File: src/rtl/mem_arbiter.sv
// Two-requester (I-cache / D-cache) round-robin arbiter in front of a single-outstanding main-memory port.
// Latency: grant edge to resp edge = 2 + memory latency cycles; mem_req holds with stable fields while mem_ready is low.
module mem_arbiter #(
  parameter int ADDR_WIDTH = 32,
  parameter int BLOCK_BITS = 256
) (
  input  logic                  clk,
  input  logic                  rst,
  input  logic                  r0_req,
  input  logic                  r0_rw,
  input  logic [ADDR_WIDTH-1:0] r0_addr,
  input  logic [BLOCK_BITS-1:0] r0_wdata,
  input  logic                  r1_req,
  input  logic                  r1_rw,
  input  logic [ADDR_WIDTH-1:0] r1_addr,
  input  logic [BLOCK_BITS-1:0] r1_wdata,
  output logic                  r0_resp,
  output logic                  r1_resp,
  output logic [BLOCK_BITS-1:0] rdata,
  output logic                  mem_req,
  output logic                  mem_rw,
  output logic [ADDR_WIDTH-1:0] mem_addr,
  output logic [BLOCK_BITS-1:0] mem_wdata,
  input  logic                  mem_ready,
  input  logic                  mem_resp,
  input  logic [BLOCK_BITS-1:0] mem_rdata,
  output logic                  busy
);

  typedef enum logic [1:0] {IDLE, ISSUE, WAIT, DONE} state_t;

  typedef struct packed {
    logic                  rw;
    logic [ADDR_WIDTH-1:0] addr;
    logic [BLOCK_BITS-1:0] wdata;
  } req_t;

  state_t state;
  logic   owner;
  logic   last_grant;
  logic   grant;
  req_t   sel_req;

  // On a tie the requester not granted last wins; a lone request wins outright.
  always_comb begin
    grant = r1_req;
    if (r0_req && r1_req) begin
      grant = ~last_grant;
    end
    if (grant) begin
      sel_req.rw    = r1_rw;
      sel_req.addr  = r1_addr;
      sel_req.wdata = r1_wdata;
    end else begin
      sel_req.rw    = r0_rw;
      sel_req.addr  = r0_addr;
      sel_req.wdata = r0_wdata;
    end
  end

  assign busy = (state != IDLE);

  always_ff @(posedge clk or posedge rst) begin
    if (rst) begin
      state      <= IDLE;
      owner      <= 1'b0;
      last_grant <= 1'b1;
      mem_req    <= 1'b0;
      mem_rw     <= 1'b0;
      mem_addr   <= '0;
      mem_wdata  <= '0;
      r0_resp    <= 1'b0;
      r1_resp    <= 1'b0;
      rdata      <= '0;
    end else begin
      case (state)
        IDLE: begin
          if (r0_req || r1_req) begin
            owner      <= grant;
            last_grant <= grant;
            mem_req    <= 1'b1;
            mem_rw     <= sel_req.rw;
            mem_addr   <= sel_req.addr;
            mem_wdata  <= sel_req.wdata;
            state      <= ISSUE;
          end
        end
        ISSUE: begin
          if (mem_ready) begin
            mem_req <= 1'b0;
            state   <= WAIT;
          end
        end
        WAIT: begin
          // Write completions also return mem_rdata so both directions look alike to the caches.
          if (mem_resp) begin
            rdata   <= mem_rdata;
            r0_resp <= ~owner;
            r1_resp <= owner;
            state   <= DONE;
          end
        end
        DONE: begin
          r0_resp <= 1'b0;
          r1_resp <= 1'b0;
          state   <= IDLE;
        end
        default: state <= IDLE;
      endcase
    end
  end

endmodule

File: config.mk
export PLATFORM = asap7
export DESIGN_NAME = mem_arbiter
export DESIGN_NICKNAME = d
export VERILOG_FILES = /design/src/rtl/mem_arbiter.sv
export SDC_FILE = /design/constraint.sdc
export NUM_CORES = 1
export LEC_CHECK = 0
export ABC_CLOCK_PERIOD_IN_PS = 3050
export BUFFER_PORTS_ARGS = -buffer_cell BUFx4_ASAP7_75t_R
export CORE_AREA = 1 1 46.2 46.4
export CORNER = TC
export CTS_BUF_LIST = BUFx4_ASAP7_75t_R
export CTS_CLUSTER_DIAMETER = 40
export DETAILED_ROUTE_END_ITERATION = 10
export DIE_AREA = 0 0 47.2 47.4
export PLACE_DENSITY = 0.4
export SYNTH_ARGS = -nofsm -noshare
export SYNTH_HDL_FRONTEND = slang
export SYNTH_SLANG_ARGS = --single-unit
File: constraint.sdc
# times in ps, capacitances in fF
create_clock -name clk -period 3050 [get_ports clk]
set_clock_uncertainty 10 [all_clocks]
set_input_delay 457.5 -clock clk [delete_from_list [all_inputs] [get_ports clk]]
set_output_delay 457.5 -clock clk [all_outputs]
set_load 0.5 [all_outputs]
==> results.cfg, run 1 <==
[status]
run_status = finished, violations left
failed_checks = slew limit

[detailed_routing]
via_per_inst = 6.61
routedWlPerCell_um = 3.71
wl_m3_um = 7580
routed_wl_um = 18900
wl_m2_um = 6270
via_count = 33700
dr_wl_m4_um = 2980
drt_iter0_drc = 489
antenna_left = 0
drcViolationCount = 0
drt_pass1_iterations = 4

[critical_path]
crit_type = input port to register
end_kind = register
cpPeakStageDelay_ps = 94
crit_fanout = 70
crit_slowest_cell = BUFx3
crit_chain = BUFx4 -> INVx1 -> OR3x1 -> BUFx3 -> BUFx3 -> BUFx3 -> OR2x2 -> OA21x2
cp_common_cell = BUFx3
cp.required_ps = 3144
crit_arrival_ps = 983
critPathLaunchType = input port

[sta]
min_period_ps = 888
rsz0062_at_grt = no
relSlewSlack_pct = -13.1
drv_slew = 47
fmax_mhz = 1130
tightestPinTransition_ps = 362
hold_violations = 0
setup_viol = 0
finalSetupTns_ps = 0
fin_crit_sh_pct = 29.1

[finish]
fin_nets = 5435
drive_gt1_share_pct = 58.1
final_cell_mix = 1555 x BUFx4, 554 x INVx1, 552 x DFFASRHQNx1, 552 x TIEHIx1, 295 x AO21x1
num_antenna_cells = 0
final_cells = 5099
final_common_cell = BUFx4
area_growth_pct = 46.9

[floorplanning]
core_um2 = 2040
ios = 1389
fp.dieH_um = 47.4
start_util_pct = 19.3
rows = 167
dieArea_um2 = 2240
fp.dieW_um = 47.2

[logic_synthesis]
synth.distinct_cells = 18
syn_inst = 2696
synth_seq_cells = 552
avgSynthCellArea_um2 = 0.146
ys_warn_count = 1
synth_simple_gate_area_share_pct = 12.3
yosysSeqAreaShare_pct = 53.1
synth-compound-area-share_pct = 24.1
syn_area_um2 = 394
synth_comb_area_leader = compound AO/OA/AOI/OAI gates
yosys.area_share.adder_pct = 0
synth_xor_area_share_pct = 0

[power_and_ir_drop]
irDropWorstVdd_mv = 0.515
clockPowerShare_pct = 15.2
p_sw_mw = 0.387
p_per_area_nw_per_um2 = 2160
p_leak_nw = 451
p_int_mw = 0.862
swShare_pct = 31.0
comb_power_share_pct = 51.3
power.share.sequential_pct = 33.5

[clocking]
clk_latency_ps = 129
clock_path_buffers = 3
clkSinkCount = 552
hold_buffers = 0
cts_tree = built
clk_pin_slew_ps = 16
cts_made_buffers = 110
htreeDepth = 3
cts_setup_buffers = 0
cts_resized = 0
root_buffer = BUFx4

[grt]
grt_pass1_wl_um = 25100
grt_usage_pct = 9.84
overflow = 0
grt_pass1_vias = 31100
grt_max_degree = 150

[hold_path]
hp-class = register to register

[placement]
place_hpwl_um = 14800
io_buffer_count = 1388
gp_congestion = 0.587
placed_cells = 4900

[flow_run]
maxCapViolCount = 0
## stage by stage
step                utilization [%]  instance area [um^2]  setup WS (ps)  total power [mW]  hold WS, ps
floorplan                         -                   418            491             0.791         45.2
global placement               27.4                   559           2034              1.07         47.8
detailed placement             27.4                   559           2038              1.07         48.7
CTS                            28.4                   578           2183              1.27         48.0
global route                   28.4                   578           2142              1.31         50.5
finish                         28.4                   578           2162              1.25         48.1
## layer usage
layer / global-route usage [%] / part of all wire, % / vias up
M1: - / - / 11800
M2: 18.4 / 33 / 18500
M3: 16.8 / 40 / 2374
M4: 7.65 / 16 / 975
M5: 6.57 / 11 / 28
M6: 0 / 0.0053 / 12
M7: 0 / 0 / -
## path summary, 6_finish.rpt
| path | from | end | slack [ps] | depth (start not counted) |
|---|---|---|---|---|
| min in group asynchronous | rst | mem_wdata[155] | 337 | 2 |
| max reg2reg | state[0] | rdata[80] | 2399 | 7 |
| max | mem_resp | rdata[80] | 2162 | 8 |
| min | r1_resp | r1_resp | 48 | 1 |
| max in group asynchronous | rst | rdata[128] | 2252 | 5 |
| min reg2reg | r1_resp | r1_resp | 48 | 1 |
## flip-flops by register name, summed over array words and instances (netlist names)
name	flops
last_grant	1
mem_addr	32
mem_req	1
mem_rw	1
mem_wdata	256
owner	1
r0_resp	1
r1_resp	1
rdata	256
state	2
## critical path: cells and delay by family
family                 cells  cell delay, ps
buffers and inverters      5             305
AOI/OAI and AO/OA          1              22
and+or+nand+nor            2             135
## power by group through the flow
stage | registers, mW | clock network (mW) | logic (mW)
3_5_place_dp | 0.424 | 0 | 0.650
2_1_floorplan | 0.428 | 0 | 0.363
3_3_place_gp | 0.424 | 0 | 0.651
5_1_grt | 0.423 | 0.205 | 0.679
4_1_cts | 0.418 | 0.195 | 0.652
6_report | 0.418 | 0.190 | 0.641
## Yosys cell counts, drive strengths merged
library cell	instances	share of area, %
AND2	290	6.4
DFFASRHQN	552	53
OA21	259	6.7
BUF	186	4.2
AOI21	1	0.030
INV	556	6.2
OA22	289	11
TIEHI	1	0.011
NAND2	1	0.037
OR2	257	5.7
AO21	297	6.6
NOR2	1	0.022
OR3	1	0.022
OAI22	2	0.074
AND3	3	0.067
## cell type report
| type | count | area, um^2 |
|---|---|---|
| fillers | 9838 | 1460 |
| repair buffers | 1422 | 146 |
| well taps | 418 | 12.2 |
| tie cells | 552 | 24.1 |
| multi-input cells | 1401 | 143 |
| inverters | 556 | 24.4 |
| flip-flops and latches | 552 | 209 |
| clock buffers | 167 | 17.0 |
| clock inverters | 31 | 2.32 |
## kinds of logic (layout without fill, tap and decap cells)
logic type / after synthesis / after routing
DFF: 552 / 552
AOI/OAI and AO/OA: 848 / 848
buffers and inverters: 742 / 2176
other: 1 / 552
and+or+nand+nor: 553 / 553
No activity file was read; power rests on OpenSTA's default activity.
==> run 2, diff against run 1 <==
ABC_AREA = 1   (was unset)
ABC_CLOCK_PERIOD_IN_PS = 820   (was 3050)
CORE_AREA = 1 1 46.9 47.1   (was 1 1 46.2 46.4)
DIE_AREA = 0 0 47.9 48.1   (was 0 0 47.2 47.4)
clock period = 820 ps   (was 3050 ps; I/O delays follow)
==> results.cfg, run 2 <==
[critical_path]
end_kind = register
cp_common_cell = OAI21x1
crit_slowest_cell = BUFx3
cpPeakStageDelay_ps = 101
crit_fanout = 63
crit_arrival_ps = 619
crit_type = register to register
rr_endpoint = mem_wdata[254]
crit_chain = NAND2x2 -> AOI21x1 -> BUFx6f -> BUFx3 -> OAI21x1 -> OAI21x1 -> BUFx2
ff2ff_path_depth = 7
cp.required_ps = 912
worst-r2r-setup-slack_ps = 294
critPathLaunchType = register
reg2reg_from = state[0]

[sta]
setup_viol = 0
drv_slew = 25
hold_violations = 0
fmax_mhz = 1900
min_period_ps = 526
rsz0062_at_grt = no
setup_ws_ps = 294
relSlewSlack_pct = -3.22
finalSetupTns_ps = 0
fin_crit_sh_pct = 64.2
tightestPinTransition_ps = 330

[clocking]
root_buffer = BUFx4
clock_path_buffers = 3
clkSinkCount = 552
clk_pin_slew_ps = 18
cts_resized = 0
htreeDepth = 3
cts_tree = built
clk_latency_ps = 125
cts_setup_buffers = 0
cts_made_buffers = 112

[detailed_routing]
drt_pass1_iterations = 5
antenna_left = 0
routedWlPerCell_um = 3.28
routed_wl_um = 20400
drcViolationCount = 0
via_count = 39000
via_per_inst = 6.28
drt_iter0_drc = 538

[logic_synthesis]
synth-async-reset-ratio_pct = 100
avgSynthCellArea_um2 = 0.139
synth_top_flop_cell = DFFASRHQNx1
syn_area_um2 = 415
yosysMostFrequentCell = OAI21x1
synth.largest_area_cell = DFFASRHQNx1
ys_warn_count = 1
yosysSeqAreaShare_pct = 50.4
yosysTopAreaCellShare_pct = 50.4
syn_inst = 2986
synth_seq_cells = 552
synthTopCellsByArea = DFFASRHQNx1 50%, OAI21x1 16%, NOR2x1 12%, NAND2x1 6.1%, INVx1 5.9%
synth.distinct_cells = 19
synth_top_cells_by_count = 582 x OAI21x1, 556 x INVx1, 552 x DFFASRHQNx1

[power_and_ir_drop]
p_total_mw = 5.18
irDropWorstVdd_mv = 3.57
p_per_area_nw_per_um2 = 7830
p_leak_nw = 478

[finish]
final_common_cell = BUFx4
register_area_um2 = 209
final_area_um2 = 662
area_growth_pct = 59.4
fin_nets = 6542
nFillCells = 10700
multi_input_area_um2 = 165
final_cell_mix = 1554 x BUFx4, 809 x BUFx2, 582 x OAI21x1, 555 x INVx1
final_cells = 6206
drive_gt1_share_pct = 42.1
num_antenna_cells = 0
top_regs = mem_wdata: 256 flops, rdata: 256 flops, mem_addr: 32 flops

[grt]
grt_pass1_wl_um = 27700
m4_usage_pct = 7.03
grtUsagem2_pct = 20.7
grt_pass1_vias = 36300
grt_usage_pct = 10.4
m3_usage_pct = 18.4
grt_max_degree = 126
overflow = 0
grt_busiest_layer = M2

[status]
run_status = finished, violations left
failed_checks = slew limit

[placement]
gp_congestion = 0.603
place_hpwl_um = 16100
placed_cell_area_um2 = 582
io_buffer_count = 1388
placed_cells = 5200
pre_cts_slack_ps = 314

[floorplanning]
dieArea_um2 = 2300
fp.dieH_um = 48.1
rows = 170
fp.dieW_um = 47.9
start_util_pct = 19.7
ios = 1389
core_um2 = 2100

[flow_run]
maxCapViolCount = 0

[hold_path]
hold_path_end = mem_addr[28]
hp-class = input port to register
hold_path_depth = 3
min_from = r1_addr[28]
run 2: cell count changes after synthesis, moves of 3 or more:
cell     previous run  this run
OAI21x1             0       582
NOR2x1              1       548
NAND2x1             0       291
AND2x2            290         0
OA22x2            289         0
OA21x2            259         2
OR2x2             257         0
AO21x1            297       258
BUFx6f             34        11
BUFx3              46        60
BUFx4f              0        11
BUFx2             106       102
BUFx12f             0         3
run 2: worst max-delay path by stage:
stage,start,endpoint,slack [ps],depth (start not counted)
floorplan,rst,last_grant,157,1
global placement,r0_req,mem_wdata[254],310,7
detailed placement,r0_req,mem_wdata[233],314,7
CTS,state[0],mem_wdata[254],344,7
global route,state[0],mem_wdata[194],284,9
finish,state[0],mem_wdata[254],294,7
run 2: cell families (layout without fill, tap and decap cells):
kind of cell,count (synthesis),after routing,synth area share (%)
buffers and inverters,745,2988,9.83
DFF,552,552,50.4
AOI/OAI and AO/OA,845,845,21.9
and+or+nand+nor,843,843,17.8
other,1,552,0.0105
run 2: cell type report:
| class | count | area share [%] |
|---|---|---|
| clock buffers | 166 | 2.56 |
| clock inverters | 26 | 0.262 |
| inverters | 558 | 3.75 |
| multi-input cells | 1688 | 24.9 |
| flip-flops and latches | 552 | 31.6 |
| well taps | 426 | 1.88 |
| tie cells | 552 | 3.65 |
| repair buffers | 2238 | 31.4 |
run 2: metrics by stage:
| step | utilization, % | hold WS (ps) |
|---|---|---|
| after floorplan | - | 44.3 |
| after global placement | 27.7 | 48.0 |
| after detailed placement | 27.7 | 47.6 |
| after CTS | 31.3 | 0.0398 |
| after global routing | 31.4 | 0.0184 |
| final | 31.4 | 21.6 |
run 2: timing repair:
| item | in CTS | in global routing |
|---|---|---|
| endpoints found under the hold margin | 596 | 8 |
| setup endpoints to repair | 0 | 0 |
| hold buffers | 805 | 4 |
run 2: routing by layer:
metal | up-vias | routed length (um)
M7 | - | 44
M6 | 6 | 42
M5 | 14 | 1870
M4 | 893 | 2970
M3 | 2795 | 8520
M2 | 21200 | 6930
M1 | 14000 | -
run 2: power breakdown:
part           switching [mW]  leakage (nW)  internal [mW]
clock                   0.337          21.5          0.365
sequential              0.200          95.1           1.38
combinational            1.37           361           1.53
total                    1.91           478           3.27
run 2: critical path: cells and delay by family (launching register included):
family | cells | cell delay, ps
buf+inv | 3 | 175
flops | 1 | 86
compound gates | 3 | 97
simple gates | 1 | 22
